This design was run with modified .lib files in place of the original ASAP7 PDK's. Gate delays, capacitances and power were changed (see the excerpt below), so these are not the results of the original ASAP7. The PDK's .lef, .gds and wire RC files are unchanged.

## src/rtl/latency_pkg.sv

```systemverilog
// latency_pkg: shared types and sizing helpers for the latency
// statistics engine (slot-state enum, window length, sum width).
package latency_pkg;

    typedef enum logic {
        EMPTY = 1'b0,
        FULL  = 1'b1
    } slot_state_e;

    localparam int DEF_WIDTH   = 16;
    localparam int DEF_LOG_WIN = 4;
    localparam int WIN         = 2 ** DEF_LOG_WIN;
    localparam int SUM_W       = DEF_WIDTH + DEF_LOG_WIN;

    // Window length in samples for a given log2 size.
    function automatic int win_len(input int log_win);
        return 2 ** log_win;
    endfunction

    // Accumulator width that cannot overflow over one window.
    function automatic int sum_width(input int width, input int log_win);
        return width + log_win;
    endfunction

endpackage

```

## src/rtl/latency_stats_if.sv

```systemverilog
// latency_stats_if: valid/ready result port carrying min/max/avg.
// master: stats engine drives valid and data; slave: consumer drives ready.
interface latency_stats_if #(
    parameter int WIDTH = 16
);
    logic             stat_valid;
    logic             stat_ready;
    logic [WIDTH-1:0] stat_min;
    logic [WIDTH-1:0] stat_max;
    logic [WIDTH-1:0] stat_avg;

    modport master (
        output stat_valid,
        output stat_min,
        output stat_max,
        output stat_avg,
        input  stat_ready
    );

    modport slave (
        input  stat_valid,
        input  stat_min,
        input  stat_max,
        input  stat_avg,
        output stat_ready
    );
endinterface

```

## src/rtl/latency_window_acc.sv

```systemverilog
// latency_window_acc: min/max/sum/count accumulators over a 2^LOG_WIN window.
// Ports: clk, reset (async low), i_sample, i_value, i_clear;
//        o_done strobe with o_min/o_max/o_avg including the current sample.
module latency_window_acc
    import latency_pkg::*;
#(
    parameter int WIDTH   = 16,
    parameter int LOG_WIN = 4
) (
    input  logic             clk,
    input  logic             reset,
    input  logic             i_sample,
    input  logic [WIDTH-1:0] i_value,
    input  logic             i_clear,
    output logic             o_done,
    output logic [WIDTH-1:0] o_min,
    output logic [WIDTH-1:0] o_max,
    output logic [WIDTH-1:0] o_avg
);

    localparam int SW = sum_width(WIDTH, LOG_WIN);
    localparam int WL = win_len(LOG_WIN);
    localparam logic [LOG_WIN-1:0] CNT_LAST = LOG_WIN'(WL - 1);

    logic [WIDTH-1:0]   r_min;
    logic [WIDTH-1:0]   r_max;
    logic [SW-1:0]      r_sum;
    logic [LOG_WIN-1:0] r_cnt;

    logic             w_take;
    logic [WIDTH-1:0] w_min;
    logic [WIDTH-1:0] w_max;
    logic [SW-1:0]    w_sum;
    logic [SW-1:0]    w_sum_sh;

    // A sample coincident with clear is dropped.
    assign w_take   = i_sample && !i_clear;
    assign w_min    = (i_value < r_min) ? i_value : r_min;
    assign w_max    = (i_value > r_max) ? i_value : r_max;
    assign w_sum    = r_sum + SW'(i_value);
    assign w_sum_sh = w_sum >> LOG_WIN;

    assign o_done = w_take && (r_cnt == CNT_LAST);
    assign o_min  = w_min;
    assign o_max  = w_max;
    assign o_avg  = w_sum_sh[WIDTH-1:0];

    always_ff @(posedge clk or negedge reset) begin
        if (!reset) begin
            r_min <= '1;
            r_max <= '0;
            r_sum <= '0;
            r_cnt <= '0;
        end else if (i_clear || o_done) begin
            r_min <= '1;
            r_max <= '0;
            r_sum <= '0;
            r_cnt <= '0;
        end else if (w_take) begin
            r_min <= w_min;
            r_max <= w_max;
            r_sum <= w_sum;
            r_cnt <= r_cnt + LOG_WIN'(1);
        end
    end

endmodule

```

## src/rtl/latency_stats.sv

```systemverilog
// latency_stats: samples upstream latency on running falling edges and
// reports per-window min/max/mean through a valid/ready slot.
// Ports: clk, reset (async low), running_in, latency_in, clear,
//        stat (result interface, master), overrun (sticky drop flag).
module latency_stats
    import latency_pkg::*;
#(
    parameter int WIDTH   = 16,
    parameter int LOG_WIN = 4
) (
    input  logic             clk,
    input  logic             reset,
    input  logic             running_in,
    input  logic [WIDTH-1:0] latency_in,
    input  logic             clear,
    latency_stats_if.master  stat,
    output logic             overrun
);

    logic             r_running_q;
    slot_state_e      r_state;
    slot_state_e      w_state_nxt;
    logic [WIDTH-1:0] r_min;
    logic [WIDTH-1:0] r_max;
    logic [WIDTH-1:0] r_avg;
    logic             r_overrun;

    logic             w_event;
    logic             w_done;
    logic             w_hs;
    logic             w_load;
    logic             w_ovr_set;
    logic [WIDTH-1:0] w_min;
    logic [WIDTH-1:0] w_max;
    logic [WIDTH-1:0] w_avg;

    // Upstream updates latency on the edge that drops running,
    // so the value seen on the falling edge is the final count.
    assign w_event = r_running_q && !running_in;

    latency_window_acc #(
        .WIDTH   (WIDTH),
        .LOG_WIN (LOG_WIN)
    ) u_acc (
        .clk      (clk),
        .reset    (reset),
        .i_sample (w_event),
        .i_value  (latency_in),
        .i_clear  (clear),
        .o_done   (w_done),
        .o_min    (w_min),
        .o_max    (w_max),
        .o_avg    (w_avg)
    );

    assign w_hs = (r_state == FULL) && stat.stat_ready;

    always_comb begin
        w_state_nxt = r_state;
        w_load      = 1'b0;
        w_ovr_set   = 1'b0;
        if (clear) begin
            w_state_nxt = EMPTY;
        end else begin
            unique case (r_state)
                EMPTY: begin
                    if (w_done) begin
                        w_load      = 1'b1;
                        w_state_nxt = FULL;
                    end
                end
                FULL: begin
                    if (w_done && w_hs) begin
                        w_load = 1'b1;
                    end else if (w_done) begin
                        w_ovr_set = 1'b1;
                    end else if (w_hs) begin
                        w_state_nxt = EMPTY;
                    end
                end
                default: w_state_nxt = EMPTY;
            endcase
        end
    end

    always_ff @(posedge clk or negedge reset) begin
        if (!reset) begin
            r_running_q <= 1'b0;
            r_state     <= EMPTY;
            r_min       <= '0;
            r_max       <= '0;
            r_avg       <= '0;
            r_overrun   <= 1'b0;
        end else begin
            r_running_q <= running_in;
            r_state     <= w_state_nxt;
            if (w_load) begin
                r_min <= w_min;
                r_max <= w_max;
                r_avg <= w_avg;
            end
            if (clear) begin
                r_overrun <= 1'b0;
            end else if (w_ovr_set) begin
                r_overrun <= 1'b1;
            end
        end
    end

    assign stat.stat_valid = (r_state == FULL);
    assign stat.stat_min   = r_min;
    assign stat.stat_max   = r_max;
    assign stat.stat_avg   = r_avg;
    assign overrun         = r_overrun;

endmodule

```

## src/flat_wrapper.sv

```systemverilog
// flat-port wrapper written by rule: the top's interface ports become plain ports
module latency_stats_flat import latency_pkg::*;
#(
    parameter int WIDTH   = 16,
    parameter int LOG_WIN = 4
)
  (clk, reset, running_in, latency_in, clear, overrun, stat_stat_valid, stat_stat_min, stat_stat_max, stat_stat_avg, stat_stat_ready);
  latency_stats_if #(.WIDTH(WIDTH)) stat_i ();
  input  logic clk;
  input  logic reset;
  input  logic running_in;
  input  logic [WIDTH-1:0] latency_in;
  input  logic clear;
  output logic overrun;
  output wire logic [$bits(stat_i.stat_valid)-1:0] stat_stat_valid;
  output wire logic [$bits(stat_i.stat_min)-1:0] stat_stat_min;
  output wire logic [$bits(stat_i.stat_max)-1:0] stat_stat_max;
  output wire logic [$bits(stat_i.stat_avg)-1:0] stat_stat_avg;
  input wire logic [$bits(stat_i.stat_ready)-1:0] stat_stat_ready;
  assign stat_stat_valid = stat_i.stat_valid;
  assign stat_stat_min = stat_i.stat_min;
  assign stat_stat_max = stat_i.stat_max;
  assign stat_stat_avg = stat_i.stat_avg;
  assign stat_i.stat_ready = stat_stat_ready;
  latency_stats #(.WIDTH(WIDTH), .LOG_WIN(LOG_WIN)) u_core (.clk(clk), .reset(reset), .running_in(running_in), .latency_in(latency_in), .clear(clear), .stat(stat_i), .overrun(overrun));
endmodule
```

## config.mk

```make
export PLATFORM = asap7
export DESIGN_NAME = latency_stats_flat
export DESIGN_NICKNAME = d
export VERILOG_FILES = /design/src/rtl/latency_pkg.sv /design/src/rtl/latency_stats_if.sv /design/src/rtl/latency_window_acc.sv /design/src/rtl/latency_stats.sv /design/src/flat_wrapper.sv
export SDC_FILE = /design/constraint.sdc
export NUM_CORES = 1
export LEC_CHECK = 0
export ABC_AREA = 1
export BUFFER_PORTS_ARGS = -buffer_cell BUFx4_ASAP7_75t_R
export CORE_MARGIN = 1.5
export CORE_UTILIZATION = 40
export CORNER = WC
export CTS_BUF_LIST = BUFx4_ASAP7_75t_R BUFx8_ASAP7_75t_R
export DETAILED_ROUTE_END_ITERATION = 16
export HOLD_SLACK_MARGIN = 10.0
export PLACE_DENSITY = 0.7
export SLEW_MARGIN = 40
export SYNTH_ARGS = -nofsm -noshare
export SYNTH_HDL_FRONTEND = slang
export SYNTH_SLANG_ARGS = --single-unit
export TNS_END_PERCENT = 1
export WC_NLDM_LIB_FILES = /design/modified/asap7sc7p5t_AO_RVT_SS_nldm_211120.lib /design/modified/asap7sc7p5t_INVBUF_RVT_SS_nldm_220122.lib /design/modified/asap7sc7p5t_OA_RVT_SS_nldm_211120.lib /design/modified/asap7sc7p5t_SIMPLE_RVT_SS_nldm_211120.lib /design/modified/asap7sc7p5t_SEQ_RVT_SS_nldm_220123.lib
```

## constraint.sdc

```tcl
# times in ps, capacitances in fF
create_clock -name clk -period 708 [get_ports clk]
set_input_delay 70.8 -clock clk [delete_from_list [all_inputs] [get_ports clk]]
set_output_delay 70.8 -clock clk [all_outputs]
set_load 5 [all_outputs]
```

## asap7_excerpts/config.mk

```make
# Excerpt of asap7/config.mk
# A value set with ?= is a default, which the design's own settings replace.
export DONT_USE_CELLS          = *x1p*_ASAP7* *xp*_ASAP7*
export DONT_USE_CELLS          += SDF* ICG*
export IO_PLACER_H             ?= M4
export IO_PLACER_V             ?= M5
export MIN_ROUTING_LAYER       ?= M2
export MIN_CLK_ROUTING_LAYER   ?= M4
export MAX_ROUTING_LAYER       ?= M7
```

## asap7_excerpts/tech.lef

```lef
# Excerpt of asap7/lef/asap7_tech_1x_201209.lef
LAYER M1
  TYPE ROUTING ;
  DIRECTION VERTICAL ;
  PITCH 0.036 ;
  WIDTH 0.018 ;
END M1
LAYER M2
  TYPE ROUTING ;
  DIRECTION HORIZONTAL ;
  WIDTH 0.018 ;
  PITCH 0.045 0.036 ;
END M2
LAYER M3
  TYPE ROUTING ;
  DIRECTION VERTICAL ;
  PITCH 0.036 ;
  WIDTH 0.018 ;
END M3
LAYER M4
  TYPE ROUTING ;
  DIRECTION HORIZONTAL ;
  PITCH 0.048 ;
  WIDTH 0.024 ;
END M4
LAYER M5
  TYPE ROUTING ;
  DIRECTION VERTICAL ;
  PITCH 0.048 ;
  WIDTH 0.024 ;
END M5
LAYER M6
  TYPE ROUTING ;
  DIRECTION HORIZONTAL ;
  PITCH 0.064 ;
  WIDTH 0.032 ;
END M6
LAYER M7
  TYPE ROUTING ;
  DIRECTION VERTICAL ;
  PITCH 0.064 ;
  WIDTH 0.032 ;
  TYPE ROUTING ;
  DIRECTION VERTICAL ;
END M7
# Excerpt of asap7/lef/asap7sc7p5t_28_R_1x_220121a.lef
SITE asap7sc7p5t
  CLASS CORE ;
  SIZE 0.054 BY 0.270 ;
END asap7sc7p5t
```

## asap7_excerpts/setRC.tcl

```tcl
# Excerpt of asap7/setRC.tcl
# Resistance in kohm and capacitance in fF, per um of wire. Final timing uses extracted values instead.
set_layer_rc -layer M2 -resistance 4.62311E-02 -capacitance 1.84542E-01
set_layer_rc -layer M3 -resistance 3.63251E-02 -capacitance 1.53955E-01
set_layer_rc -layer M4 -resistance 2.03083E-02 -capacitance 1.89434E-01
set_layer_rc -layer M5 -resistance 1.93005E-02 -capacitance 1.71593E-01
set_layer_rc -layer M6 -resistance 1.18619E-02 -capacitance 1.76146E-01
set_layer_rc -layer M7 -resistance 1.25311E-02 -capacitance 1.47030E-01
set_wire_rc -signal -resistance 3.23151E-02 -capacitance 1.73323E-01
set_wire_rc -clock -resistance 5.13971E-02 -capacitance 1.44549E-01
```

## asap7_excerpts/modified/cells.lib

```liberty
/* Modified .lib (not the original ASAP7 values) */
/* Excerpt of the modified library that the flow read. It holds, for a selection of cell families,
   the type with the most instances after synthesis of run 1. Some cells of the worst setup path
   after layout of run 1 are included. Delay tables are given for some arcs of that path, cut to the
   rows and columns near its slews and loads. Where several tables fit an arc's edges, the slowest
   sets its delay; tables that set no delay on this path are left out. The other tables are samples,
   cut to their first index points. All files have the units and conditions of the first. Everything
   else is left out. */
/* /design/modified/asap7sc7p5t_AO_RVT_SS_nldm_211120.lib (modified) */
library (asap7sc7p5t_AO_RVT_SS_nldm_211120) {
  delay_model : table_lookup;
  capacitive_load_unit (1,ff);
  leakage_power_unit : "1pW";
  time_unit : "1ps";
  voltage_unit : "1V";
  nom_voltage : 0.63;
  lu_table_template (delay_template_7x7_x1) {
    variable_1 : input_net_transition;
    variable_2 : total_output_net_capacitance;
  }
  power_lut_template (power_template_7x7_x1) {
    variable_1 : input_transition_time;
    variable_2 : total_output_net_capacitance;
  }
  cell (AOI21x1_ASAP7_75t_R) {
    area : 0.11664;
    leakage_power () {
      value : 1953.47;
    }
    pin (Y) {
      direction : output;
      function : "(!A1 * !B) + (!A2 * !B)";
      max_capacitance : 23.04;
      timing () {
        related_pin : "A2";
        timing_sense : negative_unate;
        timing_type : combinational;
        cell_fall (delay_template_7x7_x1) {
          index_1 ("40, 80");
          index_2 ("0.72, 1.44, 2.88");
          values ( \
            "31.8735, 38.5451, 50.7065", \
            "41.7596, 50.3212, 64.9328" \
          );
        }
      }
      internal_power () {
        related_pin : "B";
        when : "(!A1 * !A2)";
        rise_power (power_template_7x7_x1) {
          index_1 ("5, 10");
          index_2 ("0.36, 0.72, 1.44");
          values ( \
            "0.188613, 0.190922, 0.193169", \
            "0.185362, 0.186587, 0.189766" \
          );
        }
      }
    }
    pin (A1) {
      direction : input;
      capacitance : 0.998566;
    }
    pin (A2) {
      direction : input;
      capacitance : 0.858791;
    }
    pin (B) {
      direction : input;
      capacitance : 1.03436;
    }
  }
}
/* /design/modified/asap7sc7p5t_INVBUF_RVT_SS_nldm_220122.lib (modified) */
library (asap7sc7p5t_INVBUF_RVT_SS_nldm_211120) {
  lu_table_template (delay_template_7x7_x1) {
    variable_1 : input_net_transition;
    variable_2 : total_output_net_capacitance;
  }
  cell (BUFx10_ASAP7_75t_R) {
    area : 0.20412;
    pin (Y) {
      direction : output;
      function : "A";
      max_capacitance : 368.64;
      timing () {
        related_pin : "A";
        timing_sense : positive_unate;
        timing_type : combinational;
        cell_fall (delay_template_7x7_x1) {
          index_1 ("40, 80, 160");
          index_2 ("23.04, 46.08");
          values ( \
            "65.564, 79.9217", \
            "80.5118, 94.9933", \
            "101.735, 116.858" \
          );
        }
      }
    }
    pin (A) {
      direction : input;
      capacitance : 1.40445;
    }
  }
  cell (BUFx2_ASAP7_75t_R) {
    area : 0.0729;
    leakage_power () {
      value : 1885.9;
    }
    pin (Y) {
      direction : output;
      function : "A";
      max_capacitance : 92.16;
    }
    pin (A) {
      direction : input;
      capacitance : 0.633125;
    }
  }
  cell (INVx1_ASAP7_75t_R) {
    area : 0.04374;
    leakage_power () {
      value : 558.655;
    }
    pin (Y) {
      direction : output;
      function : "!A";
      max_capacitance : 46.08;
      timing () {
        related_pin : "A";
        timing_sense : negative_unate;
        timing_type : combinational;
        cell_rise (delay_template_7x7_x1) {
          index_1 ("5, 10, 20");
          index_2 ("0.72, 1.44, 2.88");
          values ( \
            "11.5258, 16.963, 27.6993", \
            "13.5784, 19.0531, 29.8017", \
            "17.6436, 23.2334, 34.0061" \
          );
        }
      }
    }
    pin (A) {
      direction : input;
      capacitance : 0.590341;
    }
  }
}
/* /design/modified/asap7sc7p5t_OA_RVT_SS_nldm_211120.lib (modified) */
library (asap7sc7p5t_OA_RVT_SS_nldm_211120) {
  lu_table_template (delay_template_7x7_x1) {
    variable_1 : input_net_transition;
    variable_2 : total_output_net_capacitance;
  }
  cell (OAI21x1_ASAP7_75t_R) {
    area : 0.11664;
    leakage_power () {
      value : 1718.29;
    }
    pin (Y) {
      direction : output;
      function : "(!A1 * !A2) + (!B)";
      max_capacitance : 46.08;
      timing () {
        related_pin : "A2";
        timing_sense : negative_unate;
        timing_type : combinational;
        cell_rise (delay_template_7x7_x1) {
          index_1 ("20, 40, 80");
          index_2 ("0.72, 1.44, 2.88");
          values ( \
            "33.2869, 41.4623, 57.586", \
            "40.5082, 49.7536, 66.6554", \
            "50.2019, 61.8629, 81.9009" \
          );
        }
      }
    }
    pin (A1) {
      direction : input;
      capacitance : 1.15163;
    }
    pin (A2) {
      direction : input;
      capacitance : 0.979291;
    }
    pin (B) {
      direction : input;
      capacitance : 1.30767;
    }
  }
}
/* /design/modified/asap7sc7p5t_SIMPLE_RVT_SS_nldm_211120.lib (modified) */
library (asap7sc7p5t_SIMPLE_RVT_SS_nldm_211120) {
  lu_table_template (delay_template_7x7_x1) {
    variable_1 : input_net_transition;
    variable_2 : total_output_net_capacitance;
  }
  power_lut_template (power_template_7x7_x1) {
    variable_1 : input_transition_time;
    variable_2 : total_output_net_capacitance;
  }
  cell (AND2x2_ASAP7_75t_R) {
    area : 0.08748;
    leakage_power () {
      value : 1445.41;
    }
    pin (Y) {
      direction : output;
      function : "(A * B)";
      max_capacitance : 92.16;
      timing () {
        related_pin : "B";
        timing_sense : positive_unate;
        timing_type : combinational;
        cell_fall (delay_template_7x7_x1) {
          index_1 ("20, 40, 80, 160");
          index_2 ("1.44, 2.88, 5.76");
          values ( \
            "36.7424, 41.8662, 50.5626", \
            "44.5917, 49.6217, 58.2194", \
            "56.7358, 62.2278, 71.1765", \
            "73.3902, 79.3001, 88.7665" \
          );
        }
      }
    }
    pin (A) {
      direction : input;
      capacitance : 0.572795;
    }
    pin (B) {
      direction : input;
      capacitance : 0.627697;
    }
  }
  cell (MAJx2_ASAP7_75t_R) {
    area : 0.13122;
    leakage_power () {
      value : 1748.92;
    }
    pin (Y) {
      direction : output;
      function : "(A * B) + (A * C) + (B * C)";
      max_capacitance : 92.16;
      timing () {
        related_pin : "A";
        timing_sense : positive_unate;
        timing_type : combinational;
        cell_rise (delay_template_7x7_x1) {
          index_1 ("5, 10");
          index_2 ("1.44, 2.88, 5.76");
          values ( \
            "34.881, 41.3595, 52.5782", \
            "36.5589, 43.0194, 54.2518" \
          );
        }
      }
    }
    pin (A) {
      direction : input;
      capacitance : 0.572556;
    }
    pin (B) {
      direction : input;
      capacitance : 1.07762;
    }
    pin (C) {
      direction : input;
      capacitance : 0.9091;
    }
  }
  cell (NAND2x1_ASAP7_75t_R) {
    area : 0.08748;
    leakage_power () {
      value : 968.905;
    }
    pin (Y) {
      direction : output;
      function : "(!A) + (!B)";
      max_capacitance : 46.08;
    }
    pin (A) {
      direction : input;
      capacitance : 0.971144;
    }
    pin (B) {
      direction : input;
      capacitance : 0.970666;
    }
  }
  cell (NAND2x2_ASAP7_75t_R) {
    area : 0.1458;
    pin (Y) {
      direction : output;
      function : "(!A) + (!B)";
      max_capacitance : 92.16;
      timing () {
        related_pin : "A";
        timing_sense : negative_unate;
        timing_type : combinational;
        cell_rise (delay_template_7x7_x1) {
          index_1 ("20, 40");
          index_2 ("1.44, 2.88");
          values ( \
            "31.0421, 38.4128", \
            "41.4425, 49.9413" \
          );
        }
      }
    }
    pin (A) {
      direction : input;
      capacitance : 1.88078;
    }
    pin (B) {
      direction : input;
      capacitance : 2.0065;
    }
  }
  cell (NOR2x1_ASAP7_75t_R) {
    area : 0.08748;
    leakage_power () {
      value : 1677.14;
    }
    pin (Y) {
      direction : output;
      function : "(!A * !B)";
      max_capacitance : 46.08;
      timing () {
        related_pin : "B";
        timing_sense : negative_unate;
        timing_type : combinational;
        cell_rise (delay_template_7x7_x1) {
          index_1 ("40, 80, 160");
          index_2 ("1.44, 2.88");
          values ( \
            "33.5774, 46.2004", \
            "42.2407, 59.3275", \
            "52.9056, 75.6761" \
          );
        }
      }
      internal_power () {
        related_pin : "B";
        rise_power (power_template_7x7_x1) {
          index_1 ("5, 10, 20");
          index_2 ("0.72, 1.44");
          values ( \
            "0.204132, 0.207103", \
            "0.198659, 0.202222", \
            "0.194243, 0.197142" \
          );
        }
      }
    }
    pin (A) {
      direction : input;
      capacitance : 1.08124;
    }
    pin (B) {
      direction : input;
      capacitance : 1.099;
    }
  }
  cell (OR2x2_ASAP7_75t_R) {
    area : 0.08748;
    leakage_power () {
      value : 1687.37;
    }
    pin (Y) {
      direction : output;
      function : "(A) + (B)";
      max_capacitance : 92.16;
      timing () {
        related_pin : "A";
        timing_sense : positive_unate;
        timing_type : combinational;
        cell_rise (delay_template_7x7_x1) {
          index_1 ("5, 10");
          index_2 ("1.44, 2.88, 5.76");
          values ( \
            "44.5279, 53.5853, 69.9784", \
            "47.7422, 56.7911, 73.2357" \
          );
        }
      }
    }
    pin (A) {
      direction : input;
      capacitance : 0.56291;
    }
    pin (B) {
      direction : input;
      capacitance : 0.579317;
    }
  }
  cell (TIEHIx1_ASAP7_75t_R) {
    area : 0.04374;
    leakage_power () {
      value : 0.677112;
    }
    pin (H) {
      direction : output;
      function : "1";
    }
  }
  cell (XOR2x1_ASAP7_75t_R) {
    area : 0.17496;
    pin (Y) {
      direction : output;
      function : "(A * !B) + (!A * B)";
      max_capacitance : 46.08;
      timing () {
        related_pin : "A";
        timing_sense : positive_unate;
        timing_type : combinational;
        when : "!B";
        cell_fall (delay_template_7x7_x1) {
          index_1 ("40, 80, 160");
          index_2 ("0.72, 1.44");
          values ( \
            "77.4782, 82.9645", \
            "91.6763, 97.4415", \
            "110.885, 116.961" \
          );
        }
      }
    }
    pin (A) {
      direction : input;
      capacitance : 1.61872;
    }
    pin (B) {
      direction : input;
      capacitance : 1.62756;
    }
  }
  cell (XOR2x2_ASAP7_75t_R) {
    area : 0.16038;
    leakage_power () {
      value : 3686.51;
    }
    pin (Y) {
      direction : output;
      function : "(A * !B) + (!A * B)";
      max_capacitance : 92.16;
    }
    pin (A) {
      direction : input;
      capacitance : 0.974343;
    }
    pin (B) {
      direction : input;
      capacitance : 1.03633;
    }
  }
}
/* /design/modified/asap7sc7p5t_SEQ_RVT_SS_nldm_220123.lib (modified) */
library (asap7sc7p5t_SEQ_RVT_SS_nldm_220123) {
  lu_table_template (delay_template_7x7) {
    variable_1 : input_net_transition;
    variable_2 : total_output_net_capacitance;
  }
  power_lut_template (passive_power_template_7x1) {
    variable_1 : input_transition_time;
  }
  cell (DFFASRHQNx1_ASAP7_75t_R) {
    area : 0.37908;
    leakage_power () {
      value : 3684.04;
    }
    pin (QN) {
      direction : output;
      function : "IQN";
      max_capacitance : 46.08;
      timing () {
        related_pin : "CLK";
        timing_sense : non_unate;
        timing_type : rising_edge;
        cell_fall (delay_template_7x7) {
          index_1 ("20, 40, 80");
          index_2 ("1.44, 2.88, 5.76");
          values ( \
            "123.799, 142.263, 168.971", \
            "132.774, 151.251, 177.941", \
            "147.142, 165.62, 192.338" \
          );
        }
      }
    }
    pin (CLK) {
      direction : input;
      capacitance : 0.546817;
      internal_power () {
        when : "(!D * !RESETN * !SETN * !QN)";
        rise_power (passive_power_template_7x1) {
          index_1 ("5, 10, 20");
          values ( \
            "0.212268, 0.210696, 0.208206" \
          );
        }
      }
    }
    pin (D) {
      direction : input;
      capacitance : 0.665042;
    }
    pin (RESETN) {
      direction : input;
      capacitance : 0.887072;
    }
    pin (SETN) {
      direction : input;
      capacitance : 1.29328;
    }
    ff (IQN,IQNN) {
      clear : "!SETN";
      clocked_on : "CLK";
      next_state : "!D";
      preset : "!RESETN";
    }
  }
}
```

The following results are with the modified .lib, not the original.
# Word level (Yosys, flattened, before mapping)

Index checks and enable logic that the tools add are counted.
Widths: inputs -> output; s select.

Output and inout bits: 50
Flip-flop bits (word level): 107
Input bits: 21

Bitwise operators: 1
Magnitude comparators: 2
Eq/ne operators: 1
Mux-type cells: 24
$add $sub $neg: 2
Reductions and logical operators: 10

Operators with widths:

| cell                | number |
|---|---|
| $mux 16             | 6 |
| $mux 20             | 2 |
| $add 20x16->20      | 1 |
| $gt 16x16->1        | 1 |
| $lt 16x16->1        | 1 |
| $mux 1              | 12 |
| $mux 4              | 2 |
| $logic_and 1x1->1   | 5 |
| $add 4x1->4 const B | 1 |
| $eq 4x4->1 const B  | 1 |
| $pmux 1 s2          | 2 |
| $reduce_bool 2->1   | 2 |
| $logic_not 1->1     | 2 |
| $logic_or 1x1->1    | 1 |
| $not 1->1           | 1 |

# Depth between registers and ports, before layout

Gate-level depths: netlist of run 1.

Word-level depth: 10
Mapped depth: 13
Mapped depth without buffers: 13

# By module

From an unflattened synthesis of run 1, not the netlist that was laid out.

Cells, all modules: 1019
Area, all modules: 121.218 um^2

Modules (own cells, without submodules):

| module             | cells an instance | instances | sequential area each (um^2) | area each (um^2) |
|---|---|---|---|---|
| latency_window_acc | 696               | 1         | 21.228                      | 79.709 |
| latency_stats      | 323               | 1         | 19.333                      | 41.509 |

# Worst setup path after synthesis of run 1

OpenSTA, ideal clock, no wires.

Path kind: register to register
Start point: register u_core.u_acc.r_max[15]
End point: register u_core.u_acc.r_max[3]
Arrival: 718.4 ps
Slack: -69.2 ps
Stages on the path, launching flop included: 11
Buffers on the path: 1
Path through: DFFASRHQNx1 > XOR2x1 > AND2x2 > NAND2x2 > NOR2x2 > OAI21x1 > AOI21x1 > BUFx6f > NOR2x1 > NOR2x2 > OAI21x1

Longest elaborated chain between the ends: 4

RTL lines:

| what                     | line                     | source |
|---|---|---|
| start: declaration       | latency_window_acc.sv:26 | `logic [WIDTH-1:0] r_max;` |
| start signal: assignment | latency_window_acc.sv:61 | `r_max <= w_max;` |
| $gt 16x16->1             | latency_window_acc.sv:39 | `assign w_max = (i_value > r_max) ? i_value : r_max;` |
| $mux 16                  | latency_window_acc.sv:39 |  |
| $mux 16                  | latency_window_acc.sv:59 | `end else if (w_take) begin` |
| $mux 16                  | latency_window_acc.sv:54 | `end else if (i_clear \|\| o_done) begin` |

Every way passes these cells. The select of a mux whose other input is x is not followed.
A chain may end at the register's enable or synchronous reset.

# Worst setup path after layout of run 1

Start point: register u_core.u_acc.r_max[4]
End point: register u_core.u_acc.r_max[2]

The elaborated chain is that of the path after synthesis.

# The excerpt's cells in the synthesized netlist of run 1

Instances and area:

| cell type        | number | total area (um^2) |
|---|---|---|
| NOR2x1           | 194    | 16.971 |
| INVx1            | 160    | 6.998 |
| DFFASRHQNx1      | 107    | 40.562 |
| AOI21x1          | 89     | 10.381 |
| AND2x2           | 61     | 5.336 |
| OAI21x1          | 36     | 4.199 |
| BUFx2            | 31     | 2.260 |
| NAND2x1          | 25     | 2.187 |
| MAJx2            | 22     | 2.887 |
| XOR2x2           | 15     | 2.406 |
| XOR2x1           | 3      | 0.525 |
| NAND2x2          | 2      | 0.292 |
| OR2x2            | 1      | 0.087 |
| TIEHIx1          | 1      | 0.044 |
| other types (22) | 150    | 16.709 |
| all cells        | 897    | 111.843 |

# Slew, load and delay along the final worst setup path of run 1

Extracted parasitics: loads include the wires, and delays are computed at the effective capacitance, not at the whole load.

Path kind: register to register
Clock arrival at the launching flip-flop: 126.0 ps

Arc by arc:

| cell type   | timing arc | edges      | wire delay to the input (ps) | input slew (ps) | load capacitance (fF) | arc delay (ps) | arrival at the output (ps) |
|---|---|---|---|---|---|---|---|
| DFFASRHQNx1 | CLK->QN    | rise->fall | 0.0                          | 63.9            | 3.38                  | 164.2          | 290.1 |
| XOR2x1      | A->Y       | fall->fall | 0.7                          | 86.0            | 0.78                  | 93.6           | 384.4 |
| AND2x2      | B->Y       | fall->fall | 0.1                          | 50.6            | 2.01                  | 49.7           | 434.3 |
| NAND2x2     | A->Y       | fall->rise | 0.2                          | 20.7            | 1.76                  | 33.0           | 467.5 |
| NOR2x1      | A->Y       | rise->fall | 0.1                          | 36.9            | 1.12                  | 31.4           | 499.0 |
| OAI21x1     | A2->Y      | fall->rise | 0.1                          | 30.3            | 1.63                  | 47.9           | 547.0 |
| AOI21x1     | A2->Y      | rise->fall | 0.1                          | 70.8            | 1.53                  | 48.4           | 595.6 |
| BUFx10      | A->Y       | fall->fall | 0.1                          | 53.4            | 33.64                 | 70.0           | 665.7 |
| NOR2x1      | B->Y       | fall->rise | 17.8                         | 80.8            | 2.09                  | 50.0           | 733.4 |
| NOR2x2      | A->Y       | rise->fall | 0.2                          | 66.5            | 2.17                  | 40.3           | 773.9 |
| OAI21x1     | A2->Y      | fall->rise | 0.2                          | 38.4            | 0.76                  | 40.4           | 814.4 |

Arrival: 814.5 ps
Data required time: 792.6 ps
Slack: -21.8 ps

The following results are with the modified .lib, not the original.
==> results of run 1 <==
-- stage by stage --
stage	TNS, ps	hold slack [ps]	cells	area, sq um
finish	-198	27.1	1263	135
global route	-1952	21.1	1263	135
CTS	-60.8	14.0	1257	134
detailed placement	-26.5	76.4	1230	131
global placement	0	93.5	1226	130
floorplan	-2441	15.1	1003	116
-- registers in the layout, summed over array words and instances, names as in the netlist, 4 cells and up --
register and count:
u_core.stat.stat_avg 16, u_core.stat.stat_max 16, u_core.stat.stat_min 16, u_core.u_acc.r_cnt 4, u_core.u_acc.r_max 16, u_core.u_acc.r_min 16, u_core.u_acc.r_sum 20
-- synth_stat cells --
| master | n | area share, % |
|---|---|---|
| NAND2x1 | 25 | 2.0 |
| OA22x2 | 3 | 0.39 |
| OA211x2 | 2 | 0.21 |
| AND3x1 | 61 | 4.8 |
| AND3x2 | 1 | 0.091 |
| XOR2x2 | 15 | 2.2 |
| NOR3x1 | 2 | 0.29 |
| AND4x1 | 2 | 0.18 |
| OAI21x1 | 36 | 3.8 |
| NAND2x2 | 2 | 0.26 |
| BUFx4f | 3 | 0.31 |
| FAx1 | 1 | 0.18 |
| NAND3x1 | 1 | 0.14 |
| OR2x2 | 1 | 0.078 |
| AOI22x1 | 6 | 0.78 |
| INVx2 | 1 | 0.052 |
| AOI211x1 | 3 | 0.47 |
| AO32x1 | 4 | 0.42 |
| AND2x2 | 61 | 4.8 |
| AO21x1 | 17 | 1.3 |
| NOR2x1 | 194 | 15 |
| INVx1 | 160 | 6.3 |
| XNOR2x2 | 7 | 1.0 |
| OA21x2 | 4 | 0.37 |
| AO22x1 | 3 | 0.35 |
| BUFx2 | 31 | 2.0 |
| BUFx3 | 3 | 0.23 |
| NOR2x2 | 8 | 1.0 |
| BUFx6f | 10 | 1.3 |
| TIEHIx1 | 1 | 0.039 |
| AOI21x1 | 89 | 9.3 |
| DFFASRHQNx1 | 107 | 36 |
| BUFx5 | 1 | 0.10 |
| AND2x4 | 7 | 0.91 |
| MAJx2 | 22 | 2.6 |
| XOR2x1 | 3 | 0.47 |
-- worst max-delay path by stage --
stage,to,start
after floorplan,u_core.u_acc.r_max[3],u_core.u_acc.r_max[15]
after global placement,u_core.u_acc.r_sum[16],u_core.u_acc.r_sum[15]
after detailed placement,u_core.u_acc.r_sum[12],u_core.u_acc.r_sum[5]
after CTS,u_core.u_acc.r_sum[19],u_core.u_acc.r_sum[5]
after global routing,u_core.u_acc.r_min[4],u_core.u_acc.r_min[15]
final,u_core.u_acc.r_max[2],u_core.u_acc.r_max[4]
-- repair_timing --
action                                 in CTS  in global routing
hold buffers                                8                  1
endpoints found under the hold margin      47                  9
pin swaps                                  17                 17
resized for setup                           2                  4
setup buffers                               3                  0
setup endpoints to repair                  56                 77
-- layout make-up --
type                    count  area (sq um)  share of cell area [%]
well taps                 122          3.56                    2.63
tie cells                 107          4.68                    3.46
multi-input cells         580          59.9                    44.3
inverters                 161          7.14                    5.29
flip-flops and latches    107          40.6                    30.0
repair buffers            170          17.0                    12.6
clock buffers               9         0.919                   0.680
clock inverters             7          1.39                    1.03
-- critical path: stages (launching register included) --
cell         delay (ps)
DFFASRHQNx1         164
XOR2x1               94
AND2x2               50
NAND2x2              33
NOR2x1               31
OAI21x1              48
AOI21x1              48
BUFx10               70
NOR2x1               50
NOR2x2               40
OAI21x1              40
-- power by group through the flow --
stage | Clock (mW) | Sequential [mW] | Combinational, mW
2_1_floorplan | 0 | 0.107 | 0.0913
4_1_cts | 0.0961 | 0.103 | 0.116
3_5_place_dp | 0 | 0.106 | 0.115
6_report | 0.0951 | 0.103 | 0.117
5_1_grt | 0.101 | 0.104 | 0.122
3_3_place_gp | 0 | 0.106 | 0.112
-- kinds of logic (layout without fill, tap and decap cells) --
group	Yosys count	count (layout)	synth area share, %
buf+inv	209	347	10.3
other cells	1	107	0.0391
xor+xnor	25	25	3.62
flops	107	107	36.3
compound gates	167	167	17.4
fa+ha+maj	23	23	2.76
simple gates	365	365	29.7
-- metal layers --
| layer | up-vias | wire length [um] | global-route usage, % |
|---|---|---|---|
| M7 | - | 0 | 0 |
| M6 | 0 | 0 | 0 |
| M5 | 0 | 59 | 1.60 |
| M4 | 51 | 189 | 1.94 |
| M3 | 351 | 1200 | 15.9 |
| M2 | 4366 | 888 | 16.7 |
| M1 | 3131 | - | - |
==> flow_summary.toml, run 1 <==
[die]
die_h_um = 19.7
die_width_um = 19.7
initial_utilization_pct = 40.7
io_pins = 71
rows = 61
die_area_sq_um = 389
coreArea_sq_um = 275

[sta]
setup_viol = 23
hold_viol_final = 0
final.setup_skew_ps = 13.7
post-route-period-util_pct = 103
min_period_ps = 730
worst_pin_slew_ps = 181
relSlewSlack_pct = 43.3
rsz0062_at_grt = "true"
max_freq_mhz = 1370
finalMaxSlewViolations = 0
worst_slack_ps = -21.8

[yosys]
syn_area_sq_um = 112
ys_types = 36
yosys_warnings = 1
synth_cells = 897
yosysSeqAreaShare_pct = 36.3
syn-mean-instance-area_sq_um = 0.125
ys_seq_elements = 107

[clock_network]
cts-htree-levels = 3
path_clk_slew_ps = 72
cts-root-buf = "BUFx4"
cts_tree = "built"
clkLatencyLatePin_ps = 130
numCtsBuffers = 9
cts.sinks = 107
clockBufferDepth = 2

[worst_setup_path]
path_max_fanout = 28
r2r_cells = 10
crit_path_end_kind = "flip-flop"
cp.arrival_ps = 814
reg2reg_from = "u_core.u_acc.r_max[4]"
r2r_slack_ps = -22
start_kind = "flip-flop"
regToRegEndpoint = "u_core.u_acc.r_max[2]"
crit_type = "reg2reg"
critPathRequiredTime_ps = 793

[final_layout]
final_cell_mix = "NOR2x1, INVx1, DFFASRHQNx1, TIEHIx1, AOI21x1"
fillers = 1473
layout.cells.most_common = "NOR2x1"
num_antenna_cells = 0
utilization_pct = 49.2
synthToLayoutAreaGrowth_pct = 20.8
nets = 1158
layout-drive-gt1-share_pct = 28.7

[placed_design]
dp.final_hpwl_mm = 1.81
port_buffers = 70
gp_congestion = 0.557
dp_slack_ps = -3.99

[route]
final_antenna_net_count = 0
drtIter0Drc = 175
routedWlPerCell_um = 1.85
wl_mm = 2.34
firstDrtPassIters = 3
drc = 0
vias = 7899
via_per_inst = 6.25

[power_and_ir_drop]
switchingPower_mw = 0.126
combPwrFrac_pct = 37.2
swShare_pct = 39.9
static-leakage-power_nw = 1510
peakVddDrop_uv = 1280
powerDensity_mw_per_mm2 = 2340
total_power_mw = 0.316
seq_power_share_pct = 32.7
p_int_mw = 0.188
clockPowerShare_pct = 30.1

[hold_path]
hold_start = "latency_in[3]"
hp-class = "in2reg"
min_path_cells = 4
holdPathEnd = "u_core.stat.stat_max[3]"

[global_route]
grt_pass1_wl_mm = 3.73
overflow = 0
grt_pass1_vias = 7458
grt_max_degree = 65
grt_use_total_pct = 7.44

[flow_run]
drv_cap = 0

[run_status]
violations = "negative setup slack"
outcome = "complete, but fails checks"
(Power assumes the default switching activity.)
==> inputs of run 2 (changes only) <==
==> constraint.sdc (replaced) <==
# times in ps, capacitances in fF
create_clock -name clk -period 708 [get_ports clk]
set_input_delay 0 -clock clk [delete_from_list [all_inputs] [get_ports clk]]
set_output_delay 0 -clock clk [all_outputs]
set_load 5 [all_outputs]
The following results are with the modified .lib, not the original.
==> run 2 against run 1 <==
Net effect:
- the run still ends with negative setup slack unresolved
- die area is the same
- register-to-register slack gained 7 ps
- cell area shrank 0.35%
- setup slack gained 6.7 ps
- cell count grew 1.0%
- hold slack lost 13 ps
- power shrank 2.5%
- sequential power is essentially flat
- combinational power is essentially flat
- largest power group unchanged
- wire length shrank 3.9%
- clock-buffer cell count is the same
- fmax grew 0.92%
==> flow_summary.toml, run 2 (synthesis results as in run 1) <==
[worst_setup_path]
cp.arrival_ps = 805
path_max_fanout = 3
r2r_slack_ps = -15
crit_type = "reg2reg"
regToRegEndpoint = "u_core.u_acc.r_sum[18]"
r2r_cells = 12
reg2reg_from = "u_core.u_acc.r_sum[1]"
start_kind = "flip-flop"
critPathRequiredTime_ps = 790
crit_path_end_kind = "flip-flop"

[flow_run]
drv_cap = 0

[hold_path]
hp-class = "in2reg"
holdPathEnd = "u_core.stat.stat_max[3]"
hold_start = "latency_in[3]"
min_path_cells = 5

[sta]
min_period_ps = 723
max_freq_mhz = 1380
final.setup_skew_ps = 12.1
rsz0062_at_grt = "true"
finalMaxSlewViolations = 0
worst_pin_slew_ps = 162
relSlewSlack_pct = 49.5
tns_ps = -181
worst_slack_ps = -15.2
setup_viol = 41
post-route-period-util_pct = 102
hold_viol_final = 0

[final_layout]
utilization_pct = 49.0
top_register = "u_core.u_acc.r_sum"
nets = 1171
largest_register_ffs = 20
layout-drive-gt1-share_pct = 29.2
num_antenna_cells = 0
layout.cells.most_common = "NOR2x1"
multiInputGateArea_sq_um = 59.7
regArea_sq_um = 40.6
fillers = 1479
final_cell_mix = "NOR2x1, INVx1, DFFASRHQNx1, TIEHIx1, BUFx2"
synthToLayoutAreaGrowth_pct = 20.4
final_cells = 1276

[route]
wl_mm = 2.25
m3RoutedLength_mm = 1.16
vias = 7968
firstDrtPassIters = 3
via_per_inst = 6.24
drc = 0
m2Wirelength_um = 874
drtIter0Drc = 137
routedWlPerCell_um = 1.76
final_antenna_net_count = 0
wl_m4_um = 176

[placed_design]
dp.cells = 1218
port_buffers = 70
dp_slack_ps = -13.1
dp.final_hpwl_mm = 1.73
gp_congestion = 0.533

[power_and_ir_drop]
peakVddDrop_uv = 1220
total_power_mw = 0.308
clockPowerShare_pct = 28.4
seq_power_share_pct = 33.5
combPwrFrac_pct = 38.1
switchingPower_mw = 0.120
powerDensity_mw_per_mm2 = 2290
p_int_mw = 0.186
static-leakage-power_nw = 1490
swShare_pct = 39.1

[clock_network]
path_clk_slew_ps = 63
numCtsBuffers = 9
clkLatencyLatePin_ps = 127
cts-root-buf = "BUFx4"
cts-htree-levels = 3
clockBufferDepth = 2
cts.sinks = 107
cts_tree = "built"

[die]
initial_utilization_pct = 40.7
coreArea_sq_um = 275
die_width_um = 19.7
io_pins = 71
rows = 61
die_area_sq_um = 389
die_h_um = 19.7

[global_route]
grt_pass1_vias = 7361
grt_pass1_wl_mm = 3.64
grt_use_total_pct = 7.18
grt_max_degree = 54
overflow = 0

[run_status]
violations = "negative setup slack"
outcome = "complete, but fails checks"
[run 2: changes by cell type in the layout (fill, tap and decap cells not counted), sizes merged]
| cell | before | now |
|---|---|---|
| BUF | 179 | 192 |
| INV | 165 | 167 |
| CKINVDC | 3 | 1 |
[run 2: power groups by stage]
stage               clock network [mW]  registers (mW)  logic, mW
floorplan                            0           0.107     0.0913
global placement                     0           0.106      0.110
detailed placement                   0           0.106      0.113
CTS                             0.0895           0.103      0.117
global route                    0.0934           0.103      0.123
finish                          0.0873           0.103      0.117
[run 2: worst max path at each step]
stage | start | endpoint | slack (ps) | depth (start not counted)
final | u_core.u_acc.r_sum[1] | u_core.u_acc.r_sum[18] | -15 | 12
after global routing | u_core.u_acc.r_sum[2] | u_core.u_acc.r_sum[18] | -42 | 12
after CTS | u_core.u_acc.r_sum[2] | u_core.u_acc.r_sum[18] | -12 | 12
after detailed placement | u_core.u_acc.r_max[7] | u_core.u_acc.r_max[10] | -13 | 11
after global placement | u_core.u_acc.r_min[15] | u_core.u_acc.r_min[14] | -3 | 9
after floorplan | u_core.u_acc.r_max[15] | u_core.u_acc.r_max[3] | -69 | 10
[run 2: repair_timing]
item                                    4_1_cts  5_1_grt
pin swaps                                     7       10
setup buffers                                 1        3
resized for setup                             2        3
hold buffers                                 37        1
endpoints found under the setup margin       66       80
endpoints found under the hold margin       183        2
[run 2: critical path, cell delays in order (launching register included)]
cell and delay, ps:
DFFASRHQNx1 140, INVx1 62, FAx1 50, INVx1 36
AND3x2 56, INVx1 21, AOI21x1 56, AOI21x1 74
NOR2x1 41, NOR2x1 40, NOR2x1 30, NOR2x1 35
OAI21x1 40
[run 2: through the flow]
step / area (sq um) / hold slack [ps]
3_3_place_gp: 129 / 22.6
3_5_place_dp: 130 / -3.71
2_1_floorplan: 116 / -55.7
6_report: 135 / 14.4
4_1_cts: 134 / 11.1
5_1_grt: 135 / 11.8
[run 2: metal layers]
layer | global-route usage (%) | part of all wire [%]
M3 | 15.5 | 52
M2 | 16.4 | 39
M5 | 1.14 | 1.6
M4 | 1.68 | 7.8
M6 | 0 | 0
M7 | 0 | 0
[run 2: layout make-up]
cell class	instances	area share, %
clock inverters	7	0.607
well taps	122	2.64
flip-flops and latches	107	30.1
repair buffers	183	12.8
multi-input cells	580	44.4
tie cells	107	3.48
clock buffers	9	0.682
inverters	161	5.29
==> inputs of run 3 (changes only) <==
- CORE_MARGIN: 1.5 -> 1
The following results are with the modified .lib, not the original.
==> run 3 against run 2 <==
Net effect:
- the flow still finishes with violations (negative setup slack)
- sequential cell count did not move
- critical path depth fell by 1
- global-route usage rose by 1.0 points
- cell count fell by 0.31%
- register-to-register slack improved by 3 ps
- core utilization barely moved
- power rose by 0.18%
- non-clock buffer count fell by 4
- clock skew fell by 0.074 ps
- first-iteration DRC count rose by 6.6%
- critical endpoint is now u_core.u_acc.r_max[9]
- highest routed layer unchanged
==> flow_summary.toml, run 3 (synthesis results as in run 1) <==
[power_and_ir_drop]
seq_power_share_pct = 33.5
static-leakage-power_nw = 1490
swShare_pct = 39.3
peakVddDrop_uv = 1170
switchingPower_mw = 0.121
clockPowerShare_pct = 28.4
p_int_mw = 0.186
total_power_mw = 0.308
combPwrFrac_pct = 38.1
powerDensity_mw_per_mm2 = 2290

[worst_setup_path]
crit_type = "reg2reg"
cp.arrival_ps = 796
crit_path_end_kind = "flip-flop"
r2r_cells = 11
path_max_fanout = 20
crit_top_cell = "OAI21x1"
crit_slowest_cell = "DFFASRHQNx1"
critical-path-max-stage-delay_ps = 163
path_cells = "AND2x2 > NOR2x1 > AND3x2 > INVx1 > OAI21x1 > OAI21x1 > AOI21x1 > BUFx8 > AND2x2 > NOR2x1 > OAI21x1"
critPathRequiredTime_ps = 784
start_kind = "flip-flop"

[die]
die_width_um = 18.7
initial_utilization_pct = 40.7
io_pins = 71
rows = 61
die_h_um = 18.7
coreArea_sq_um = 275
die_area_sq_um = 350

[sta]
setup_viol = 33
relSlewSlack_pct = 43.9
worst_slack_ps = -12.1
finalMaxSlewViolations = 0
tns_ps = -131
rsz0062_at_grt = "true"
max_freq_mhz = 1390
post-route-period-util_pct = 102
worst_pin_slew_ps = 180
hold_viol_final = 0
min_period_ps = 720
final.setup_skew_ps = 12.0

[hold_path]
min_path_cells = 5
hp-class = "in2reg"

[clock_network]
cts.sinks = 107
cts-htree-levels = 3
numCtsBuffers = 9
cts_tree = "built"
cts-root-buf = "BUFx4"
clkLatencyLatePin_ps = 128
path_clk_slew_ps = 67
clockBufferDepth = 2

[run_status]
outcome = "complete, but fails checks"
violations = "negative setup slack"

[flow_run]
drv_cap = 0

[global_route]
grt_use_total_pct = 8.19
overflow = 0
grt_pass1_wl_mm = 3.66
grt_max_degree = 56
grt_pass1_vias = 7351

[final_layout]
largest_register_ffs = 20
num_antenna_cells = 0
final_cell_mix = "NOR2x1, INVx1, DFFASRHQNx1, TIEHIx1, BUFx2"
layout.cells.most_common = "NOR2x1"
top_register = "u_core.u_acc.r_sum"
synthToLayoutAreaGrowth_pct = 20.3
fillers = 1516
nets = 1167
utilization_pct = 49.0
layout-drive-gt1-share_pct = 29.0

[route]
firstDrtPassIters = 4
wl_mm = 2.28
drtIter0Drc = 146
final_antenna_net_count = 0
drc = 0
vias = 7938
via_per_inst = 6.24
routedWlPerCell_um = 1.79

[placed_design]
dp.final_hpwl_mm = 1.71
port_buffers = 70
gp_congestion = 0.550
[run 3: cell types whose count changed in the layout (fill, tap and decap cells not counted), sizes merged]
| cell | previous run | this run |
|---|---|---|
| BUF | 192 | 188 |
[run 3: layout make-up]
cell class	instances	area, sq um	share of cell area [%]
Inverter	161	7.10	5.28
Clock inverter	7	0.816	0.607
Clock buffer	9	0.919	0.682
Tie cell	107	4.68	3.48
Sequential cell	107	40.6	30.1
Multi-Input combinational cell	580	60.0	44.6
Tap cell	122	3.56	2.64
Timing Repair Buffer	179	17.0	12.6
[run 3: worst paths after layout]
kind,from,endpoint,slack (ps)
min in group asynchronous,reset,u_core.stat.stat_max[6],48
worst min register to register,u_core.stat.stat_max[15],u_core.stat.stat_max[15],125
worst max register to register,u_core.u_acc.r_max[7],u_core.u_acc.r_max[9],-12
worst max-delay path,u_core.u_acc.r_max[7],u_core.u_acc.r_max[9],-12
max in group asynchronous,reset,u_core.u_acc.r_min[4],506
worst min-delay path,latency_in[12],u_core.u_acc.r_min[12],14
[run 3: metal layers]
layer	track usage [%]	wire length, um	share of wire, %
M7	0	0	0
M6	0	0	0
M5	1.37	37	1.6
M4	1.77	195	8.6
M3	17.4	1170	51
M2	19.3	876	38
[run 3: power by group through the flow]
stage	clock network (mW)	registers, mW	logic [mW]
2_1_floorplan	0	0.107	0.0913
3_3_place_gp	0	0.106	0.110
3_5_place_dp	0	0.106	0.112
4_1_cts	0.0889	0.103	0.117
5_1_grt	0.0928	0.104	0.122
6_report	0.0875	0.103	0.117
[run 3: worst max-delay path, delay by kind of cell (launching register included)]
kind / cells / cell delay [ps]
simple gates: 5 / 213
compound gates: 4 / 188
flops: 1 / 163
buf+inv: 2 / 104
[run 3: repair_timing]
| action | in CTS | in global routing |
|---|---|---|
| gates resized for setup | 0 | 6 |
| gates cloned | 0 | 0 |
| hold buffers | 39 | 0 |
| setup buffers | 3 | 0 |
| pin swaps | 7 | 8 |
| setup endpoints to repair | 62 | 80 |
| hold endpoints to repair | 186 | 0 |
[run 3: through the flow]
step	hold WS [ps]	instances	worst slack (ps)	area, sq um
5_1_grt	10.1	1272	-44.4	135
6_report	13.6	1272	-12.1	135
3_5_place_dp	-3.51	1211	-1.25	129
4_1_cts	11.1	1269	-12.2	134
2_1_floorplan	-55.7	1003	-69.2	116
3_3_place_gp	22.7	1209	5.99	128
